This design was run with modified .lib files in place of the original ASAP7 PDK's. Gate delays, capacitances and power were changed (see the excerpt below), so these are not the results of the original ASAP7. The PDK's .lef, .gds and wire RC files are unchanged.

===== config.mk =====
export PLATFORM = asap7
export DESIGN_NAME = display_update_scheduler_flat
export DESIGN_NICKNAME = d
export VERILOG_FILES = /design/src/rtl/display_update_scheduler_pkg.sv /design/src/rtl/display_update_scheduler_if.sv /design/src/rtl/display_update_scheduler_update_slot.sv /design/src/rtl/display_update_scheduler.sv /design/src/flat_wrapper.sv
export SDC_FILE = /design/constraint.sdc
export NUM_CORES = 1
export LEC_CHECK = 0
export BC_NLDM_LIB_FILES = /design/modified/asap7sc7p5t_AO_RVT_FF_nldm_211120.lib /design/modified/asap7sc7p5t_INVBUF_RVT_FF_nldm_220122.lib /design/modified/asap7sc7p5t_OA_RVT_FF_nldm_211120.lib /design/modified/asap7sc7p5t_SIMPLE_RVT_FF_nldm_211120.lib /design/modified/asap7sc7p5t_SEQ_RVT_FF_nldm_220123.lib
export BUFFER_PORTS_ARGS = -buffer_cell BUFx2_ASAP7_75t_R
export CORE_ASPECT_RATIO = 0.75
export CORE_MARGIN = 0.5
export CORE_UTILIZATION = 40
export CORNER = BC
export CTS_CLUSTER_DIAMETER = 25
export DETAILED_ROUTE_END_ITERATION = 10
export GPL_TIMING_DRIVEN = 0
export SLEW_MARGIN = 10
export SYNTH_ARGS = -nofsm -noshare
export SYNTH_HDL_FRONTEND = slang
export SYNTH_SLANG_ARGS = --single-unit

===== constraint.sdc =====
# times in ps, capacitances in fF
create_clock -name vclock -period 300 [get_ports vclock]
set_input_delay 15 -clock vclock [delete_from_list [all_inputs] [get_ports vclock]]
set_output_delay 15 -clock vclock [all_outputs]
set_load 1 [all_outputs]

===== src/rtl/display_update_scheduler_pkg.sv =====
// Shared display definitions: bus widths, scheduler state encoding and the
// default stale threshold used by the frame-synchronous update scheduler.
package display_update_scheduler_pkg;

   localparam int LOC_W             = 12;
   localparam int ORIENT_W          = 4;
   localparam int STALE_FRAMES_DEF  = 60;
   localparam int FRAME_CNT_W_DEF   = 8;

   typedef enum logic [1:0] {
      ACCEPT     = 2'd0,
      COMMIT     = 2'd1,
      BLANK_WAIT = 2'd2
   } sched_state_e;

   // A fresh orientation wins; otherwise a fresh location invalidates the old one.
   function automatic logic next_orient_ready(input logic orient_full,
                                              input logic loc_full,
                                              input logic cur);
      logic res;
      if (orient_full) begin
         res = 1'b1;
      end else if (loc_full) begin
         res = 1'b0;
      end else begin
         res = cur;
      end
      return res;
   endfunction

endpackage


===== src/rtl/display_update_scheduler_if.sv =====
// Producer handshakes and committed display outputs between the rover-data
// producers, the scheduler and the VGA writer.
interface display_update_scheduler_if;
   import display_update_scheduler_pkg::*;

   logic                loc_valid;
   logic [LOC_W-1:0]    loc_data;
   logic                loc_ready;
   logic                orient_valid;
   logic [ORIENT_W-1:0] orient_data;
   logic                orient_ready;
   logic                move_valid;
   logic [LOC_W-1:0]    move_data;
   logic                move_ready;
   logic [LOC_W-1:0]    disp_location;
   logic [ORIENT_W-1:0] disp_orientation;
   logic [LOC_W-1:0]    disp_move_command;
   logic                new_data;
   logic                orientation_ready;
   logic                stale;

   modport master (
      output loc_valid, loc_data, orient_valid, orient_data, move_valid, move_data,
      input  loc_ready, orient_ready, move_ready,
      input  disp_location, disp_orientation, disp_move_command,
      input  new_data, orientation_ready, stale
   );

   modport slave (
      input  loc_valid, loc_data, orient_valid, orient_data, move_valid, move_data,
      output loc_ready, orient_ready, move_ready,
      output disp_location, disp_orientation, disp_move_command,
      output new_data, orientation_ready, stale
   );
endinterface


===== src/rtl/display_update_scheduler_update_slot.sv =====
// Single-entry valid/ready holding register; once full it back-pressures the
// producer until the scheduler clears it at a frame commit.
module update_slot #(
   parameter int W = 12
) (
   input  logic         clk,
   input  logic         reset,
   input  logic         accept_en,
   input  logic         clear,
   input  logic         valid,
   input  logic [W-1:0] data_in,
   output logic         ready,
   output logic         full,
   output logic [W-1:0] data
);
   logic         full_r;
   logic [W-1:0] data_r;

   assign ready = ~reset & accept_en & ~full_r;
   assign full  = full_r;
   assign data  = data_r;

   // Capture on transfer, drop the entry when the frame commit consumes it.
   always_ff @(posedge clk) begin
      if (reset) begin
         full_r <= 1'b0;
         data_r <= '0;
      end else if (clear) begin
         full_r <= 1'b0;
         data_r <= data_r;
      end else if (valid && ready) begin
         full_r <= 1'b1;
         data_r <= data_in;
      end else begin
         full_r <= full_r;
         data_r <= data_r;
      end
   end
endmodule


===== src/rtl/display_update_scheduler.sv =====
// Buffers one update per rover-data producer and commits all of them together
// on the falling edge of vsync so the VGA writer sees a frame-stable picture.
module display_update_scheduler
   import display_update_scheduler_pkg::*;
#(
   parameter int STALE_FRAMES = STALE_FRAMES_DEF,
   parameter int FRAME_CNT_W  = FRAME_CNT_W_DEF
) (
   input  logic                        vclock,
   input  logic                        reset,
   input  logic                        vsync,
   display_update_scheduler_if.slave   bus
);
   localparam logic [FRAME_CNT_W-1:0] STALE_MAX = FRAME_CNT_W'(STALE_FRAMES);

   sched_state_e           state_r, state_next_s;
   logic                   vsync_q_r;
   logic                   edge_s, commit_s, accept_s;
   logic                   loc_full_s, orient_full_s, move_full_s;
   logic [LOC_W-1:0]       loc_slot_s, move_slot_s;
   logic [ORIENT_W-1:0]    orient_slot_s;
   logic [LOC_W-1:0]       disp_location_r, disp_move_command_r;
   logic [ORIENT_W-1:0]    disp_orientation_r;
   logic                   new_data_r, orientation_ready_r, stale_r;
   logic [FRAME_CNT_W-1:0] frame_cnt_r, frame_cnt_next_s;

   assign edge_s = vsync_q_r & ~vsync;

   update_slot #(.W(LOC_W)) u_loc_slot (
      .clk(vclock), .reset(reset), .accept_en(accept_s), .clear(commit_s),
      .valid(bus.loc_valid), .data_in(bus.loc_data), .ready(bus.loc_ready),
      .full(loc_full_s), .data(loc_slot_s));

   update_slot #(.W(ORIENT_W)) u_orient_slot (
      .clk(vclock), .reset(reset), .accept_en(accept_s), .clear(commit_s),
      .valid(bus.orient_valid), .data_in(bus.orient_data), .ready(bus.orient_ready),
      .full(orient_full_s), .data(orient_slot_s));

   update_slot #(.W(LOC_W)) u_move_slot (
      .clk(vclock), .reset(reset), .accept_en(accept_s), .clear(commit_s),
      .valid(bus.move_valid), .data_in(bus.move_data), .ready(bus.move_ready),
      .full(move_full_s), .data(move_slot_s));

   // State and vsync history registers.
   always_ff @(posedge vclock) begin
      if (reset) begin
         state_r   <= ACCEPT;
         vsync_q_r <= 1'b1;
      end else begin
         state_r   <= state_next_s;
         vsync_q_r <= vsync;
      end
   end

   // Next-state decode and per-state strobes.
   always_comb begin
      state_next_s = state_r;
      commit_s     = 1'b0;
      accept_s     = 1'b1;
      case (state_r)
         ACCEPT: begin
            if (edge_s) state_next_s = COMMIT;
            else        state_next_s = ACCEPT;
         end
         COMMIT: begin
            commit_s     = 1'b1;
            accept_s     = 1'b0;
            state_next_s = BLANK_WAIT;
         end
         BLANK_WAIT: begin
            if (vsync) state_next_s = ACCEPT;
            else       state_next_s = BLANK_WAIT;
         end
         default: begin
            state_next_s = ACCEPT;
         end
      endcase
   end

   // Frames since the last location commit, saturating at the stale threshold.
   always_comb begin
      frame_cnt_next_s = frame_cnt_r;
      if (loc_full_s) begin
         frame_cnt_next_s = '0;
      end else if (frame_cnt_r == STALE_MAX) begin
         frame_cnt_next_s = frame_cnt_r;
      end else begin
         frame_cnt_next_s = frame_cnt_r + FRAME_CNT_W'(1);
      end
   end

   // Commit full slots and refresh the writer qualifiers once per frame.
   always_ff @(posedge vclock) begin
      if (reset) begin
         disp_location_r     <= '0;
         disp_orientation_r  <= '0;
         disp_move_command_r <= '0;
         new_data_r          <= 1'b0;
         orientation_ready_r <= 1'b0;
         stale_r             <= 1'b0;
         frame_cnt_r         <= '0;
      end else if (commit_s) begin
         if (loc_full_s)    disp_location_r     <= loc_slot_s;
         if (orient_full_s) disp_orientation_r  <= orient_slot_s;
         if (move_full_s)   disp_move_command_r <= move_slot_s;
         new_data_r          <= loc_full_s;
         orientation_ready_r <= next_orient_ready(orient_full_s, loc_full_s, orientation_ready_r);
         frame_cnt_r         <= frame_cnt_next_s;
         stale_r             <= (frame_cnt_next_s == STALE_MAX);
      end
   end

   assign bus.disp_location     = disp_location_r;
   assign bus.disp_orientation  = disp_orientation_r;
   assign bus.disp_move_command = disp_move_command_r;
   assign bus.new_data          = new_data_r;
   assign bus.orientation_ready = orientation_ready_r;
   assign bus.stale             = stale_r;
endmodule


===== src/flat_wrapper.sv =====
// flat-port wrapper written by rule: the top's interface ports become plain ports
module display_update_scheduler_flat import display_update_scheduler_pkg::*;
#(
   parameter int STALE_FRAMES = STALE_FRAMES_DEF,
   parameter int FRAME_CNT_W  = FRAME_CNT_W_DEF
)
  (vclock, reset, vsync, bus_loc_valid, bus_loc_data, bus_orient_valid, bus_orient_data, bus_move_valid, bus_move_data, bus_loc_ready, bus_orient_ready, bus_move_ready, bus_disp_location, bus_disp_orientation, bus_disp_move_command, bus_new_data, bus_orientation_ready, bus_stale);
  display_update_scheduler_if bus_i ();
  input  logic vclock;
  input  logic reset;
  input  logic vsync;
  input wire logic [$bits(bus_i.loc_valid)-1:0] bus_loc_valid;
  input wire logic [$bits(bus_i.loc_data)-1:0] bus_loc_data;
  input wire logic [$bits(bus_i.orient_valid)-1:0] bus_orient_valid;
  input wire logic [$bits(bus_i.orient_data)-1:0] bus_orient_data;
  input wire logic [$bits(bus_i.move_valid)-1:0] bus_move_valid;
  input wire logic [$bits(bus_i.move_data)-1:0] bus_move_data;
  output wire logic [$bits(bus_i.loc_ready)-1:0] bus_loc_ready;
  output wire logic [$bits(bus_i.orient_ready)-1:0] bus_orient_ready;
  output wire logic [$bits(bus_i.move_ready)-1:0] bus_move_ready;
  output wire logic [$bits(bus_i.disp_location)-1:0] bus_disp_location;
  output wire logic [$bits(bus_i.disp_orientation)-1:0] bus_disp_orientation;
  output wire logic [$bits(bus_i.disp_move_command)-1:0] bus_disp_move_command;
  output wire logic [$bits(bus_i.new_data)-1:0] bus_new_data;
  output wire logic [$bits(bus_i.orientation_ready)-1:0] bus_orientation_ready;
  output wire logic [$bits(bus_i.stale)-1:0] bus_stale;
  assign bus_i.loc_valid = bus_loc_valid;
  assign bus_i.loc_data = bus_loc_data;
  assign bus_i.orient_valid = bus_orient_valid;
  assign bus_i.orient_data = bus_orient_data;
  assign bus_i.move_valid = bus_move_valid;
  assign bus_i.move_data = bus_move_data;
  assign bus_loc_ready = bus_i.loc_ready;
  assign bus_orient_ready = bus_i.orient_ready;
  assign bus_move_ready = bus_i.move_ready;
  assign bus_disp_location = bus_i.disp_location;
  assign bus_disp_orientation = bus_i.disp_orientation;
  assign bus_disp_move_command = bus_i.disp_move_command;
  assign bus_new_data = bus_i.new_data;
  assign bus_orientation_ready = bus_i.orientation_ready;
  assign bus_stale = bus_i.stale;
  display_update_scheduler #(.STALE_FRAMES(STALE_FRAMES), .FRAME_CNT_W(FRAME_CNT_W)) u_core (.vclock(vclock), .reset(reset), .vsync(vsync), .bus(bus_i));
endmodule

===== asap7_excerpts/config.mk =====
# Excerpt of asap7/config.mk
# A value set with ?= is a default, which the design's own settings replace.
export DONT_USE_CELLS          = *x1p*_ASAP7* *xp*_ASAP7*
export DONT_USE_CELLS          += SDF* ICG*
export IO_PLACER_H             ?= M4
export IO_PLACER_V             ?= M5
export MIN_ROUTING_LAYER       ?= M2
export MIN_CLK_ROUTING_LAYER   ?= M4
export MAX_ROUTING_LAYER       ?= M7

===== asap7_excerpts/tech.lef =====
# Excerpt of asap7/lef/asap7_tech_1x_201209.lef
LAYER M1
  TYPE ROUTING ;
  DIRECTION VERTICAL ;
  PITCH 0.036 ;
  WIDTH 0.018 ;
END M1
LAYER M2
  TYPE ROUTING ;
  DIRECTION HORIZONTAL ;
  WIDTH 0.018 ;
  PITCH 0.045 0.036 ;
END M2
LAYER M3
  TYPE ROUTING ;
  DIRECTION VERTICAL ;
  PITCH 0.036 ;
  WIDTH 0.018 ;
END M3
LAYER M4
  TYPE ROUTING ;
  DIRECTION HORIZONTAL ;
  PITCH 0.048 ;
  WIDTH 0.024 ;
END M4
LAYER M5
  TYPE ROUTING ;
  DIRECTION VERTICAL ;
  PITCH 0.048 ;
  WIDTH 0.024 ;
END M5
LAYER M6
  TYPE ROUTING ;
  DIRECTION HORIZONTAL ;
  PITCH 0.064 ;
  WIDTH 0.032 ;
END M6
LAYER M7
  TYPE ROUTING ;
  DIRECTION VERTICAL ;
  PITCH 0.064 ;
  WIDTH 0.032 ;
  TYPE ROUTING ;
  DIRECTION VERTICAL ;
END M7
# Excerpt of asap7/lef/asap7sc7p5t_28_R_1x_220121a.lef
SITE asap7sc7p5t
  CLASS CORE ;
  SIZE 0.054 BY 0.270 ;
END asap7sc7p5t

===== asap7_excerpts/setRC.tcl =====
# Excerpt of asap7/setRC.tcl
# kohm/um and fF/um, for estimates until the routed wires are extracted.
set_layer_rc -layer M2 -resistance 4.62311E-02 -capacitance 1.84542E-01
set_layer_rc -layer M3 -resistance 3.63251E-02 -capacitance 1.53955E-01
set_layer_rc -layer M4 -resistance 2.03083E-02 -capacitance 1.89434E-01
set_layer_rc -layer M5 -resistance 1.93005E-02 -capacitance 1.71593E-01
set_layer_rc -layer M6 -resistance 1.18619E-02 -capacitance 1.76146E-01
set_layer_rc -layer M7 -resistance 1.25311E-02 -capacitance 1.47030E-01
set_wire_rc -signal -resistance 3.23151E-02 -capacitance 1.73323E-01
set_wire_rc -clock -resistance 5.13971E-02 -capacitance 1.44549E-01

===== asap7_excerpts/modified/cells.lib =====
/* modified .lib: these are not the original PDK's values */
/* Excerpt of the modified library that the flow read. It holds, for a selection of cell families,
   the type with the most total area after synthesis of the first run. Some cells of the worst setup
   path after layout of the first run are included. Some of that path's arcs have their delay table,
   with only the index points near the path's slews and loads. Of an arc's conditions, only those
   that set its delay on the path are kept. The other tables are samples, cut to their first index
   points. All files have the units and conditions of the first. Other cells, attributes and tables
   are omitted. */
/* /design/modified/asap7sc7p5t_AO_RVT_FF_nldm_211120.lib (modified) */
library (asap7sc7p5t_AO_RVT_FF_nldm_211120) {
  delay_model : table_lookup;
  capacitive_load_unit (1,ff);
  leakage_power_unit : "1pW";
  time_unit : "1ps";
  voltage_unit : "1V";
  input_threshold_pct_fall : 50;
  input_threshold_pct_rise : 50;
  nom_voltage : 0.77;
  output_threshold_pct_fall : 50;
  output_threshold_pct_rise : 50;
  slew_lower_threshold_pct_fall : 10;
  slew_lower_threshold_pct_rise : 10;
  slew_upper_threshold_pct_fall : 90;
  slew_upper_threshold_pct_rise : 90;
  lu_table_template (delay_template_7x7_x1) {
    variable_1 : input_net_transition;
    variable_2 : total_output_net_capacitance;
  }
  cell (AO21x1_ASAP7_75t_R) {
    area : 0.08748;
    leakage_power () {
      value : 82.0151;
    }
    pin (Y) {
      direction : output;
      function : "(A1 * A2) + (B)";
      timing () {
        related_pin : "A1";
        timing_sense : positive_unate;
        timing_type : combinational;
        cell_rise (delay_template_7x7_x1) {
          index_1 ("5, 10, 20");
          index_2 ("0.72, 1.44");
          values ( \
            "14.7666, 17.4907", \
            "15.818, 18.5466", \
            "17.5589, 20.3374" \
          );
        }
      }
    }
    pin (A1) {
      direction : input;
      capacitance : 0.632408;
      rise_capacitance : 0.632408;
      fall_capacitance : 0.623829;
    }
    pin (A2) {
      direction : input;
      capacitance : 0.646856;
      rise_capacitance : 0.646856;
      fall_capacitance : 0.646681;
    }
    pin (B) {
      direction : input;
      capacitance : 0.647152;
      rise_capacitance : 0.639354;
      fall_capacitance : 0.647152;
    }
  }
}
/* /design/modified/asap7sc7p5t_INVBUF_RVT_FF_nldm_220122.lib (modified) */
library (asap7sc7p5t_INVBUF_RVT_FF_nldm_211120) {
  lu_table_template (delay_template_7x7_x1) {
    variable_1 : input_net_transition;
    variable_2 : total_output_net_capacitance;
  }
  cell (BUFx2_ASAP7_75t_R) {
    area : 0.0729;
    leakage_power () {
      value : 66.1037;
    }
    pin (Y) {
      direction : output;
      function : "A";
      timing () {
        related_pin : "A";
        timing_sense : positive_unate;
        timing_type : combinational;
        cell_fall (delay_template_7x7_x1) {
          index_1 ("5, 10, 20, 40");
          index_2 ("5.76, 11.52");
          values ( \
            "14.9542, 20.2995", \
            "16.1941, 21.5378", \
            "18.6096, 23.9208", \
            "22.4697, 27.8507" \
          );
        }
      }
    }
    pin (A) {
      direction : input;
      capacitance : 0.744384;
      rise_capacitance : 0.744384;
      fall_capacitance : 0.743951;
    }
  }
  cell (INVx1_ASAP7_75t_R) {
    area : 0.04374;
    leakage_power () {
      value : 36.8563;
    }
    pin (Y) {
      direction : output;
      function : "!A";
    }
    pin (A) {
      direction : input;
      capacitance : 0.786273;
      rise_capacitance : 0.78623;
      fall_capacitance : 0.786273;
    }
  }
  cell (INVx2_ASAP7_75t_R) {
    area : 0.05832;
    pin (Y) {
      direction : output;
      function : "!A";
      timing () {
        related_pin : "A";
        timing_sense : negative_unate;
        timing_type : combinational;
        cell_fall (delay_template_7x7_x1) {
          index_1 ("20, 40");
          index_2 ("5.76, 11.52");
          values ( \
            "13.4434, 19.9598", \
            "17.4576, 25.6353" \
          );
        }
      }
    }
    pin (A) {
      direction : input;
      capacitance : 1.51852;
      rise_capacitance : 1.51741;
      fall_capacitance : 1.51852;
    }
  }
}
/* /design/modified/asap7sc7p5t_OA_RVT_FF_nldm_211120.lib (modified) */
library (asap7sc7p5t_OA_RVT_FF_nldm_211120) {
  lu_table_template (delay_template_7x7_x1) {
    variable_1 : input_net_transition;
    variable_2 : total_output_net_capacitance;
  }
  power_lut_template (power_template_7x7_x1) {
    variable_1 : input_transition_time;
    variable_2 : total_output_net_capacitance;
  }
  cell (OA211x2_ASAP7_75t_R) {
    area : 0.11664;
    leakage_power () {
      value : 95.5869;
    }
    pin (Y) {
      direction : output;
      function : "(A1 * B * C) + (A2 * B * C)";
      timing () {
        related_pin : "B";
        timing_sense : positive_unate;
        timing_type : combinational;
        when : "(A1 * !A2 * C)";
        cell_rise (delay_template_7x7_x1) {
          index_1 ("10, 20");
          index_2 ("1.44, 2.88, 5.76");
          values ( \
            "20.5846, 23.4, 28.0832", \
            "22.677, 25.4928, 30.1721" \
          );
        }
      }
      internal_power () {
        related_pin : "C";
        when : "(!A1 * A2 * B)";
        rise_power (power_template_7x7_x1) {
          index_1 ("5, 10");
          index_2 ("1.44, 2.88");
          values ( \
            "0.203172, 0.208483", \
            "0.201288, 0.206419" \
          );
        }
      }
    }
    pin (A1) {
      direction : input;
      capacitance : 0.757632;
      rise_capacitance : 0.751295;
      fall_capacitance : 0.757632;
    }
    pin (A2) {
      direction : input;
      capacitance : 0.798587;
      rise_capacitance : 0.798094;
      fall_capacitance : 0.798587;
    }
    pin (B) {
      direction : input;
      capacitance : 0.611824;
      rise_capacitance : 0.611824;
      fall_capacitance : 0.602407;
    }
    pin (C) {
      direction : input;
      capacitance : 0.626165;
      rise_capacitance : 0.626165;
      fall_capacitance : 0.614799;
    }
  }
}
/* /design/modified/asap7sc7p5t_SIMPLE_RVT_FF_nldm_211120.lib (modified) */
library (asap7sc7p5t_SIMPLE_RVT_FF_nldm_250407) {
  lu_table_template (delay_template_7x7) {
    variable_1 : input_net_transition;
    variable_2 : total_output_net_capacitance;
  }
  power_lut_template (power_template_7x7) {
    variable_1 : input_transition_time;
    variable_2 : total_output_net_capacitance;
  }
  cell (AND2x2_ASAP7_75t_R) {
    area : 0.08748;
    pin (Y) {
      direction : output;
      function : "(A * B)";
      timing () {
        related_pin : "B";
        timing_sense : positive_unate;
        timing_type : combinational;
        cell_fall (delay_template_7x7) {
          index_1 ("20, 40, 80");
          index_2 ("5.76, 11.52, 23.04");
          values ( \
            "35.0221, 44.846, 63.8692", \
            "42.1397, 52.0741, 71.1007", \
            "52.2767, 62.3343, 81.4595" \
          );
        }
      }
    }
    pin (A) {
      direction : input;
      capacitance : 0.695598;
      rise_capacitance : 0.695598;
      fall_capacitance : 0.68171;
    }
    pin (B) {
      direction : input;
      capacitance : 0.709724;
      rise_capacitance : 0.708651;
      fall_capacitance : 0.709724;
    }
  }
  cell (AND3x1_ASAP7_75t_R) {
    area : 0.08748;
    cell_leakage_power : 76.0891;
    leakage_power () {
      value : 76.0891;
    }
    pin (Y) {
      direction : output;
      function : "(A * B * C)";
    }
    pin (A) {
      direction : input;
      capacitance : 0.803586;
      rise_capacitance : 0.802479;
      fall_capacitance : 0.803586;
    }
    pin (B) {
      direction : input;
      capacitance : 0.75331;
      rise_capacitance : 0.75331;
      fall_capacitance : 0.739569;
    }
    pin (C) {
      direction : input;
      capacitance : 0.793863;
      rise_capacitance : 0.793863;
      fall_capacitance : 0.779178;
    }
  }
  cell (NAND2x1_ASAP7_75t_R) {
    area : 0.08748;
    cell_leakage_power : 64.9903;
    leakage_power () {
      value : 64.9903;
    }
    pin (Y) {
      direction : output;
      function : "(!A) + (!B)";
      timing () {
        related_pin : "B";
        timing_sense : negative_unate;
        timing_type : combinational;
        cell_rise (delay_template_7x7) {
          index_1 ("20, 40, 80");
          index_2 ("0.72, 1.44");
          values ( \
            "13.261, 16.9488", \
            "17.5952, 22.4268", \
            "24.0895, 30.4513" \
          );
        }
      }
      internal_power () {
        related_pin : "B";
        rise_power (power_template_7x7) {
          index_1 ("5, 10, 20");
          index_2 ("0.72, 1.44, 2.88");
          values ( \
            "0.217553, 0.237856, 0.256433", \
            "0.198421, 0.216036, 0.236525", \
            "0.191658, 0.202196, 0.216333" \
          );
        }
      }
    }
    pin (A) {
      direction : input;
      capacitance : 1.46741;
      rise_capacitance : 1.46741;
      fall_capacitance : 1.42162;
    }
    pin (B) {
      direction : input;
      capacitance : 1.46955;
      rise_capacitance : 1.46736;
      fall_capacitance : 1.46955;
    }
  }
  cell (NOR2x1_ASAP7_75t_R) {
    area : 0.08748;
    cell_leakage_power : 67.8919;
    leakage_power () {
      value : 67.8919;
    }
    pin (Y) {
      direction : output;
      function : "(!A * !B)";
      timing () {
        related_pin : "A";
        timing_sense : negative_unate;
        timing_type : combinational;
        cell_rise (delay_template_7x7) {
          index_1 ("5, 10");
          index_2 ("0.72, 1.44, 2.88");
          values ( \
            "9.40427, 12.0226, 17.1436", \
            "11.0935, 13.7954, 18.942" \
          );
        }
      }
    }
    pin (A) {
      direction : input;
      capacitance : 1.12212;
      rise_capacitance : 1.08433;
      fall_capacitance : 1.12212;
    }
    pin (B) {
      direction : input;
      capacitance : 1.13732;
      rise_capacitance : 1.13732;
      fall_capacitance : 1.1353;
    }
  }
  cell (OR3x1_ASAP7_75t_R) {
    area : 0.08748;
    cell_leakage_power : 112.122;
    leakage_power () {
      value : 112.122;
    }
    pin (Y) {
      direction : output;
      function : "(A) + (B) + (C)";
    }
    pin (A) {
      direction : input;
      capacitance : 0.797508;
      rise_capacitance : 0.797508;
      fall_capacitance : 0.79601;
    }
    pin (B) {
      direction : input;
      capacitance : 0.748088;
      rise_capacitance : 0.733781;
      fall_capacitance : 0.748088;
    }
    pin (C) {
      direction : input;
      capacitance : 0.788447;
      rise_capacitance : 0.772459;
      fall_capacitance : 0.788447;
    }
  }
  cell (OR4x1_ASAP7_75t_R) {
    area : 0.10206;
    pin (Y) {
      direction : output;
      function : "(A) + (B) + (C) + (D)";
      timing () {
        related_pin : "D";
        timing_sense : positive_unate;
        timing_type : combinational;
        cell_fall (delay_template_7x7) {
          index_1 ("20, 40, 80");
          index_2 ("0.72, 1.44");
          values ( \
            "40.0012, 44.1534", \
            "43.4235, 47.6639", \
            "48.3284, 52.6814" \
          );
        }
      }
    }
    pin (A) {
      direction : input;
      capacitance : 0.801455;
      rise_capacitance : 0.801455;
      fall_capacitance : 0.799564;
    }
    pin (B) {
      direction : input;
      capacitance : 0.748647;
      rise_capacitance : 0.734616;
      fall_capacitance : 0.748647;
    }
    pin (C) {
      direction : input;
      capacitance : 0.747047;
      rise_capacitance : 0.731593;
      fall_capacitance : 0.747047;
    }
    pin (D) {
      direction : input;
      capacitance : 0.76914;
      rise_capacitance : 0.752337;
      fall_capacitance : 0.76914;
    }
  }
  cell (XNOR2x1_ASAP7_75t_R) {
    area : 0.17496;
    cell_leakage_power : 148.941;
    leakage_power () {
      value : 148.941;
    }
    pin (Y) {
      direction : output;
      function : "(A * B) + (!A * !B)";
      timing () {
        related_pin : "A";
        timing_sense : non_unate;
        timing_type : combinational;
        cell_rise (delay_template_7x7) {
          index_1 ("5, 10");
          index_2 ("0.72, 1.44, 2.88");
          values ( \
            "9.48915, 12.0247, 16.897", \
            "11.4964, 13.9841, 18.8525" \
          );
        }
      }
    }
    pin (A) {
      direction : input;
      capacitance : 1.86615;
      rise_capacitance : 1.8166;
      fall_capacitance : 1.86615;
    }
    pin (B) {
      direction : input;
      capacitance : 1.88616;
      rise_capacitance : 1.87029;
      fall_capacitance : 1.88616;
    }
  }
}
/* /design/modified/asap7sc7p5t_SEQ_RVT_FF_nldm_220123.lib (modified) */
library (asap7sc7p5t_SEQ_RVT_FF_nldm_220123) {
  lu_table_template (delay_template_7x7) {
    variable_1 : input_net_transition;
    variable_2 : total_output_net_capacitance;
  }
  power_lut_template (passive_power_template_7x1) {
    variable_1 : input_transition_time;
  }
  cell (DFFHQNx1_ASAP7_75t_R) {
    area : 0.2916;
    leakage_power () {
      value : 230.568;
    }
    pin (QN) {
      direction : output;
      function : "IQN";
      timing () {
        related_pin : "CLK";
        timing_sense : non_unate;
        timing_type : rising_edge;
        cell_rise (delay_template_7x7) {
          index_1 ("10, 20");
          index_2 ("1.44, 2.88, 5.76");
          values ( \
            "33.985, 38.7835, 46.8242", \
            "36.278, 41.0702, 49.0941" \
          );
        }
      }
    }
    pin (CLK) {
      direction : input;
      capacitance : 0.579431;
      rise_capacitance : 0.574368;
      fall_capacitance : 0.579431;
      internal_power () {
        when : "(!D * !QN)";
        fall_power (passive_power_template_7x1) {
          index_1 ("5, 10, 20");
          values ( \
            "0.496358, 0.492351, 0.488785" \
          );
        }
      }
    }
    pin (D) {
      direction : input;
      capacitance : 0.689698;
      rise_capacitance : 0.689698;
      fall_capacitance : 0.687374;
    }
    ff (IQN,IQNN) {
      clocked_on : "CLK";
      next_state : "!D";
    }
  }
}

The following results are with the modified .lib, not the original.
==> The excerpt's cells in the synthesized netlist of the first run <==
{ "synth_cells_by_type": {"columns": ["cell_type", "n", "total_area_um2"], "rows": [
  ["DFFHQNx1", 73, 21.287],
  ["OA211x2", 61, 7.115],
  ["NAND2x1", 62, 5.424],
  ["INVx1", 42, 1.837],
  ["BUFx2", 22, 1.604],
  ["AND3x1", 8, 0.700],
  ["AO21x1", 6, 0.525],
  ["OR3x1", 5, 0.437],
  ["OR4x1", 4, 0.408],
  ["NOR2x1", 3, 0.262],
  ["AND2x2", 2, 0.175],
  ["XNOR2x1", 1, 0.175],
  ["INVx2", 1, 0.058],
  ["types not in the excerpt (14)", 32, 3.630],
  ["all cells", 322, 43.638]
]} }

==> Slew, load and delay along the final worst setup path of the first run <==
With extracted wires. A load is pins plus wire; the timer also models wire resistance, so a delay can differ from the table's value at that load.
{ "layout_launch": {"kind": "reg-to-reg", "launch_clk_at_ps": 37.8} }
{ "layout_arcs": {"columns": ["cell_type", "pins", "edge_in_out", "input_wire_delay_ps", "in_slew_ps", "load_cap_fF", "cell_delay_ps"], "rows": [
  ["DFFHQNx1", "CLK -> QN", "rise -> rise", 0.0, 16.3, 2.33, 38.3],
  ["INVx2", "A -> Y", "rise -> fall", 0.2, 20.2, 7.82, 15.4],
  ["AND2x2", "B -> Y", "fall -> fall", 0.9, 22.9, 8.91, 40.7],
  ["OR4x1", "D -> Y", "fall -> fall", 1.5, 38.2, 1.07, 45.1],
  ["BUFx2", "A -> Y", "fall -> fall", 0.1, 17.3, 8.35, 19.7],
  ["BUFx3", "A -> Y", "fall -> fall", 1.4, 20.0, 15.55, 21.3],
  ["NAND2x1", "B -> Y", "fall -> rise", 3.0, 25.7, 0.74, 14.6],
  ["OA211x2", "B -> Y", "rise -> rise", 0.1, 17.5, 0.77, 20.8]
]} }
{ "layout_capture": {"arrival_time_ps": 261.0, "required_ps": 330.7, "slack_ps": 69.7} }

The following results are with the modified .lib, not the original.
==> results of run 1 <==
==> state kept, by name (all words and copies together) (netlist names), 2 cells and up <==
name                          flops
u_core.state_r                    2
u_core.u_loc_slot.data           12
u_core.u_orient_slot.data         4
u_core.u_move_slot.data          12
u_core.bus.disp_move_command     12
u_core.frame_cnt_r                8
u_core.bus.disp_location         12
u_core.bus.disp_orientation       4
==> power by group <==
group | switching [µW] | internal, µW | total [µW]
combinational | 58.9 | 52.9 | 112
sequential | 16.4 | 267 | 284
clock | 148 | 133 | 281
total | 223 | 453 | 676
==> routing by layer <==
| layer | track usage | vias to the layer above |
|---|---|---|
| M1 | - | 1296 |
| M7 | 0 | - |
| M2 | 0.211 | 1729 |
| M3 | 0.138 | 162 |
| M5 | 0.0220 | 0 |
| M4 | 0.0309 | 47 |
| M6 | 0 | 0 |
==> cell type report <==
| class | count | share of cell area |
|---|---|---|
| Timing Repair Buffer | 100 | 0.133 |
| Inverter | 44 | 0.0365 |
| Buffer | 28 | 0.0405 |
| Clock inverter | 3 | 0.00453 |
| Sequential cell | 73 | 0.389 |
| Clock buffer | 13 | 0.0288 |
| Multi-Input combinational cell | 177 | 0.332 |
| Tap cell | 66 | 0.0352 |
==> worst reg2reg max path, stage by stage, from the launching register on <==
cell and delay [ps]:
DFFHQNx1 38, INVx2 16, AND2x2 42, OR4x1 47
BUFx2 20, BUFx3 23, NAND2x1 18, OA211x2 21
==> per-stage QoR <==
| stage | cell area (µm²) | utilization | hold slack, ps | power [µW] |
|---|---|---|---|---|
| 5_1_grt | 54.7 | 0.512 | 0.138 | 697 |
| 4_1_cts | 54.6 | 0.511 | 0.141 | 681 |
| 6_report | 54.7 | 0.512 | 1.13 | 676 |
| 3_3_place_gp | 50.4 | 0.472 | 31.5 | 394 |
| 2_1_floorplan | 43.6 | - | 21.0 | 367 |
| 3_5_place_dp | 50.4 | 0.472 | 31.6 | 394 |
==> path summary, 6_finish.rpt <==
path | from | end
setup / recovery | u_core.state_r[0] | u_core.u_loc_slot.data[8]
hold / removal | bus_move_valid | u_core.u_move_slot.full
hold reg to reg | u_core.vsync_q_r | u_core.state_r[0]
setup reg to reg | u_core.state_r[0] | u_core.u_loc_slot.data[8]
==> cell usage in the layout, fill, tap and decap left out, types with 4 or more instances in the layout <==
cell,n
OA21x2,6
AND3x1,8
AO21x1,6
BUFx4,9
AOI21x1,4
NAND2x1,62
OR3x1,5
OA211x2,61
DFFHQNx1,73
BUFx2,123
INVx1,42
OAI21x1,4
OR4x1,4
==> cell families after synthesis <==
family / after synthesis / synth area share
buffers and inverters: 72 / 0.0966
and+or+nand+nor: 92 / 0.190
xor gates and xnor gates: 1 / 0.00401
AOI/OAI and AO/OA: 84 / 0.222
DFF: 73 / 0.488
==> what timing repair did <==
action	CTS	global route
setup endpoints to repair	0	0
resized for setup	0	0
endpoints found under the hold margin	32	1
hold buffers	32	1
==> impl_results.md, run 1 <==
- Critical Path Stages: 7
- R2R setup slack: 70 ps
- Leak: 0.0393 µW
- RePlAce Congestion: 0.536
- Final std cells w/o fill: 504
- Slowest cell on the critical path: OR4x1
- Initial Utilization: 0.409
- Endpoint class of the critical path: register
- Net Count, Synth: 356
- Pre-antenna DRT Iters: 4
- Seq/Total Area, Yosys: 0.488
- Total length of routed M3 wires: 353 µm
- CTS clk-pin slew, worst paths: 16 ps
- Fill cells: 564
- CP required: 331 ps
- H-tree depth: 3
- Final Hold Vio Count: 0
- WP buf/inv: 3
- Post-synth top cells: 73 x DFFHQNx1, 62 x NAND2x1, 61 x OA211x2, 42 x INVx1, 22 x BUFx2
- Crit-path max FO: 10
- Yosys top cell area share: 0.488
- Cells after Synth: 322
- Synthesis-stage register bit count: 73
- Post-synthesis cell area: 43.6 µm²
- Post-route DRC violation count: 0
- Ranking of synthesized cells by area: DFFHQNx1 49%, OA211x2 16%, NAND2x1 12%
- Tmin final: 230 ps
- Largest area contributor in the synthesized netlist: DFFHQNx1
- Routed length on M4: 59 µm
- DR WL/cell: 1.66 µm
- Die area: 131 µm²
- Max-slew headroom: 0.820
- Mean post-synth cell area: 0.136 µm²
- Pwr per Cell Area: 12400 nW/µm²
- Period utilization: 0.768
- Die width: 13.1 µm
- MaxCap Viol Count: 0
- Total track usage: 0.0816
- Worst-path cell chain: INVx2 > AND2x2 > OR4x1 > BUFx2 > BUFx3 > NAND2x1 > OA211x2
- Crit path DAT: 261 ps
- Wire length on M2: 399 µm
- Max-slew violations: 0
- Sum of negative setup slack: 0 ps
- Top-count cell post-synth: DFFHQNx1
- Clock tree sinks: 73
- Area of the multi-input gates: 18.1 µm²
- Reg area: 21.3 µm²
- DPL Wire Length: 585 µm
- Top Metal Used: M5
- VDD IR max: 3.54 mV
- Worst Hold Class: primary input to register
- Inserted Clock Buffers: 9
- Dpl ws: 70.0 ps
- Inst Count DP: 455
- Synth warn: 1
- Worst Skew: 3.70 ps
- Slack of the critical path: 69.7 ps
- Die Height: 10.0 µm
- Setup violations, final: 0
- Setup bufs post-CTS: 0
- Total grt overflow: 0
- Pin count of the biggest net entering global routing: 13
- Asr flop ratio synth: 0
- Final nets: 467
- Vias in the first global route: 2910
- Routed WL: 838 µm
- Fmax achieved: 4.34 GHz
- Clock Latency Late Sink: 38 ps
- PortBufs: 67
- Via/cell ratio: 6.42
- Post-DRT Antenna Nets: 0
- Cell family with the largest share of critical-path delay: simple AND/OR/NAND/NOR gates
- Worst Hold Depth: 3
- RSZ-0062 raised after global routing: false
- TritonCTS clock tree: built
- Clock root buffer: BUFx4
- CP peak stage delay: 45 ps
- Area growth from synthesis to layout: 25.3%
- Vias: 3234
- Worst Tran Pin Value: 57.5 ps
- Global-route wire length before repair: 1.33 mm
- Row count: 33
- Share of cells above drive strength 1: 0.505
- Status: finished, final reports clean
- Core Area: 107 µm²
- DR iter-0 viols: 77
- Maximum buffer depth of the clock tree: 2
- Setup crit start kind: register
- Reg2reg path depth: 7
- Most used DFF post-synth: DFFHQNx1
- Post-synthesis cell type count: 27
- Io pins: 68
- Critical path class: register to register
- Antenna Cells: 0
Power figures use the tool's default switching activity.
==> run 2, diff against run 1 <==
Clock period 300 ps to 190 ps, I/O delays scaled along.
The following results are with the modified .lib, not the original.
==> impl_results.md, run 2 (synthesis gave the netlist of run 1 again) <==
- Clock root buffer: BUFx4
- Tmin final: 213 ps (-17.3 ps)
- Dpl ws: -34.9 ps (-105 ps)
- RSZ-0062 raised after global routing: true
- Slack of the critical path: -23.0 ps (-92.7 ps)
- Via/cell ratio: 6.09 (-5.0%)
- Die Height: 10.0 µm (unchanged)
- Fill cells: 565 (+0.18%)
- Crit path DAT: 248 ps (-13 ps)
- Fmax achieved: 4.69 GHz (+8.1%)
- DR iter-0 viols: 90 (+17%)
- Total track usage: 0.0845 (+0.00284)
- Inst Count DP: 455 (unchanged)
- Leak: 0.0440 µW (+12%)
- Antenna Cells: 0 (unchanged)
- MaxCap Viol Count: 0 (unchanged)
- Pin count of the biggest net entering global routing: 12 (-1)
- Post-route DRC violation count: 0 (unchanged)
- WHS: 4.20 ps (+3.07 ps)
- Max-slew headroom: 0.835 (+0.0145)
- Post-DRT Antenna Nets: 0 (unchanged)
- Critical path class: register to register
- Final std cells w/o fill: 548 (+8.7%)
- Pre-antenna DRT Iters: 3 (-1)
- Max-slew violations: 0 (unchanged)
- Final nets: 512 (+9.6%)
- Wire length on M2: 366 µm (-8.3%)
- Final Hold Vio Count: 0 (unchanged)
- Die width: 13.1 µm (unchanged)
- Crit-path max FO: 6 (-4)
- RePlAce Congestion: 0.517 (-3.6%)
- Endpoint class of the critical path: register
- DR WL/cell: 1.57 µm (-5.3%)
- Reg area: 21.3 µm² (+0.14%)
- Io pins: 68 (unchanged)
- PortBufs: 67 (unchanged)
- H-tree depth: 3 (unchanged)
- DPL Wire Length: 588 µm (+0.58%)
- Total grt overflow: 0 (unchanged)
- Setup violations, final: 9 (+9)
- VDD IR max: 4.72 mV (+33%)
- Pwr Total: 1130 µW (+67%)
- Failing checks: setup timing
- CTS clk-pin slew, worst paths: 14 ps (-2 ps)
- Global-route wire length before repair: 1.38 mm (+3.8%)
- Inserted Clock Buffers: 9 (unchanged)
- Core Area: 107 µm² (unchanged)
- Vias: 3339 (+3.2%)
- Routed WL: 863 µm (+3.0%)
- Sum of negative setup slack: -72.3 ps (-72.3 ps)
- TritonCTS clock tree: built
- Worst Skew: 2.27 ps (-1.43 ps)
- Pwr per Cell Area: 18700 nW/µm² (+52%)
- Maximum buffer depth of the clock tree: 2 (unchanged)
- Setup crit start kind: register
- Vias in the first global route: 3148 (+8.2%)
- Period utilization: 1.12 (+0.353)
- Status: finished with violations
- Total length of routed M3 wires: 405 µm (+15%)
- Area of the multi-input gates: 19.4 µm² (+7.1%)
- Worst Tran Pin Value: 52.8 ps (-4.63 ps)
- CP required: 225 ps (-106 ps)
- Clock tree sinks: 73 (unchanged)
- Routed length on M4: 66 µm (+12%)
- Share of cells above drive strength 1: 0.598 (+0.0929)
- Clock Latency Late Sink: 37 ps (about the same)
- Worst Hold Class: primary input to register
- Commonest non-fill, non-tap cells in the layout: 149 x BUFx2, 71 x DFFHQNx1, 61 x OA211x2
- Area growth from synthesis to layout: 38.1%
- Most common cell after layout, fill and taps aside: BUFx2
- Row count: 33 (unchanged)
- Die area: 131 µm² (unchanged)
- Initial Utilization: 0.409 (unchanged)
-- run 2: repair_timing --
| item | CTS | global route |
|---|---|---|
| hold buffers | 55 | 9 |
| endpoints found under the hold margin | 35 | 9 |
| setup buffers | 9 | 3 |
| endpoints found under the setup margin | 36 | 36 |
| pin swaps | 3 | 18 |
| gates resized for setup | 3 | 15 |
| gates cloned | 0 | 2 |
-- run 2: final cells by class --
type,instances,share of cell area
repair buffers,145,0.184
clock buffers,14,0.0300
clock inverters,1,0.00121
plain buffers,28,0.0443
flip-flops and latches,73,0.354
multi-input cells,177,0.322
inverters,44,0.0331
well taps,66,0.0319
-- run 2: through the flow --
step | utilization | area (µm²)
after floorplan | - | 45.0
after global placement | 0.485 | 51.8
after detailed placement | 0.485 | 51.8
after CTS | 0.549 | 58.6
after global routing | 0.564 | 60.3
final | 0.564 | 60.3
-- run 2: critical path, stage by stage (launching register included) --
cell	delay, ps
DFFHQNx2	45
OR4x2	49
OR3x2	44
XNOR2x1	27
AO21x1	22
AO22x2	23
-- run 2: final timing paths --
kind	start	slack, ps	endpoint	cells after the start
worst max-delay path	u_core.frame_cnt_r[2]	-23	u_core.bus.stale	5
worst min-delay path	bus_move_valid	4	u_core.u_move_slot.full	4
worst max register to register	u_core.frame_cnt_r[2]	-23	u_core.bus.stale	5
worst min register to register	u_core.vsync_q_r	47	u_core.state_r[0]	2
-- run 2: where the power goes --
part	internal, µW	switching, µW
registers	423	31.1
clock network	236	219
logic	113	108
-- run 2: routing by layer --
layer / track usage / up-vias / part of all wire
M3: 0.162 / 147 / 0.47
M5: 0.0243 / 0 / 0.029
M4: 0.0365 / 53 / 0.076
M7: 0 / - / 0
M6: 0 / 0 / 0
M1: - / 1385 / -
M2: 0.191 / 1754 / 0.42
==> run 3, diff against run 2 <==
Settings changed: MAX_ROUTING_LAYER from default to M5.
Clock period 190 ps to 200 ps, I/O delays scaled along.
The following results are with the modified .lib, not the original.
==> impl_results.md, run 3 (synthesis gave the netlist of run 1 again) <==
- Total grt overflow: 0 (unchanged)
- Fmax achieved: 4.89 GHz (+4.2%)
- Die area: 131 µm² (unchanged)
- Post-route DRC violation count: 0 (unchanged)
- Via/cell ratio: 6.11 (+0.24%)
- Clock tree sinks: 73 (unchanged)
- Worst Tran Pin Value: 54.4 ps (+1.57 ps)
- DR iter-0 viols: 33 (-63%)
- CTS clk-pin slew, worst paths: 17 ps (+3 ps)
- MaxCap Viol Count: 0 (unchanged)
- Area growth from synthesis to layout: 37.2%
- Vias in the first global route: 3178 (+0.95%)
- Core Area: 107 µm² (unchanged)
- Combinational power share: 0.167 (-0.028)
- Die width: 13.1 µm (unchanged)
- Setup violations, final: 2 (-7)
- Max-slew violations: 0 (unchanged)
- Share of cells above drive strength 1: 0.564 (-0.0334)
- Crit path DAT: 242 ps (-6 ps)
- WHS: 2.81 ps (-1.39 ps)
- Cell Int Power: 816 µW (+5.7%)
- Global-route wire length before repair: 1.39 mm (+0.80%)
- Pre-antenna DRT Iters: 3 (unchanged)
- Placement Cell Area: 50.6 µm² (-2.4%)
- Period utilization: 1.02 (-0.0985)
- Initial Utilization: 0.409 (unchanged)
- Worst Skew: 3.20 ps (+0.925 ps)
- Sw frac: 0.307 (-0.0105)
- DR WL/cell: 1.58 µm (+0.21%)
- Flop pwr share: 0.361 (-0.041)
- DPL Wire Length: 582 µm (-1.2%)
- Dpl ws: -24.6 ps (+10.3 ps)
- TritonCTS clock tree: built
- Slack of the critical path: -4.53 ps (+18.5 ps)
- Antenna Cells: 0 (unchanged)
- Most common cell after layout, fill and taps aside: BUFx2
- Design Area, Final: 59.9 µm² (-0.70%)
- Clock power share: 0.472 (+0.069)
- Post-DRT Antenna Nets: 0 (unchanged)
- Final std cells w/o fill: 557 (+1.6%)
- Crit-path max FO: 2 (-4)
- Io pins: 68 (unchanged)
- PortBufs: 67 (unchanged)
- VDD IR max: 5.60 mV (+19%)
- Commonest non-fill, non-tap cells in the layout: 152 x BUFx2, 71 x DFFHQNx1, 61 x NAND2x1, 61 x OA211x2, 42 x INVx1
- Failing checks: setup timing
- Reg area: 21.3 µm² (unchanged)
- Inst Count DP: 455 (unchanged)
- Clock root buffer: BUFx4
- Clock Latency Late Sink: 38 ps (about the same)
- Vias: 3402 (+1.9%)
- Final Hold Vio Count: 0 (unchanged)
- H-tree depth: 3 (unchanged)
- Critical path class: register to register
- Row count: 33 (unchanged)
- Worst Hold Class: primary input to register
- Maximum buffer depth of the clock tree: 2 (unchanged)
- Die Height: 10.0 µm (unchanged)
- Area of the multi-input gates: 18.3 µm² (-6.0%)
- Inserted Clock Buffers: 9 (unchanged)
- Pwr per Cell Area: 19700 nW/µm² (+4.9%)
- Status: finished with violations
- Leak: 0.0436 µW (-0.92%)
- Fill cells: 589 (+4.2%)
- Pin count of the biggest net entering global routing: 14 (+2)
- Max-slew headroom: 0.830 (-0.00490)
- Total track usage: 0.110 (+0.0259)
- RePlAce Congestion: 0.541 (+4.7%)
- Setup crit start kind: register
- Routed WL: 879 µm (+1.9%)
- Tmin final: 205 ps (-8.49 ps)
- RSZ-0062 raised after global routing: true
- CP required: 238 ps (+12 ps)
- Final nets: 520 (+1.6%)
- Psw: 361 µW (+0.69%)
- Endpoint class of the critical path: register
[run 3: changes by cell type in the layout (fill, tap and decap cells not counted), moves of 3 or more]
| cell | previous run | this run |
|---|---|---|
| BUFx2 | 149 | 152 |
| BUFx6f | 5 | 2 |
| NAND2x2 | 21 | 1 |
| BUFx3 | 14 | 25 |
| NAND2x1 | 41 | 61 |
[run 3: layout make-up]
cell class	instances	area share
repair buffers	154	0.193
well taps	66	0.0322
clock inverters	2	0.00317
flip-flops and latches	73	0.356
clock buffers	14	0.0390
multi-input cells	177	0.305
inverters	44	0.0334
plain buffers	27	0.0380
[run 3: path summary, 6_finish.rpt]
path	startpoint	end	slack, ps	cells past startpoint
worst max-delay path	u_core.frame_cnt_r[3]	u_core.bus.stale	-5	5
worst min-delay path	bus_loc_valid	u_core.u_loc_slot.full	3	4
worst max register to register	u_core.frame_cnt_r[3]	u_core.bus.stale	-5	5
worst min register to register	u_core.bus.stale	u_core.bus.stale	47	2
[run 3: repair_timing]
item	CTS	global route
endpoints found under the setup margin	20	19
gates resized for setup	1	6
hold buffers	62	2
gates cloned	0	1
setup buffers	11	11
endpoints found under the hold margin	37	2
pin swaps	5	11
[run 3: power groups by stage]
stage | Clock [µW] | Sequential, µW | Combinational, µW
6_report | 555 | 425 | 196
5_1_grt | 572 | 427 | 204
4_1_cts | 557 | 425 | 187
3_5_place_dp | 0 | 438 | 154
3_3_place_gp | 0 | 438 | 154
2_1_floorplan | 0 | 437 | 115
[run 3: layer usage]
metal	vias to the layer above	wire [µm]	global-route usage
M1	1403	-	-
M2	1796	391	0.204
M3	157	399	0.154
M4	46	58	0.0309
M5	0	29	0.0286
M6	0	0	-
M7	-	0	-
[run 3: critical path, cell delays in order (launching register included)]
cell	delay, ps
DFFHQNx2	39
OR4x2	49
OR3x2	44
XNOR2x1	27
AO21x1	21
AO22x2	23
[run 3: metrics by stage]
| stage | util | power [µW] | setup TNS, ps |
|---|---|---|---|
| final | 0.560 | 1180 | -6.60 |
| after global routing | 0.560 | 1200 | -12.6 |
| after CTS | 0.549 | 1170 | -6.91 |
| after detailed placement | 0.474 | 593 | -218 |
| after global placement | 0.474 | 592 | -237 |
| after floorplan | - | 552 | -26.8 |
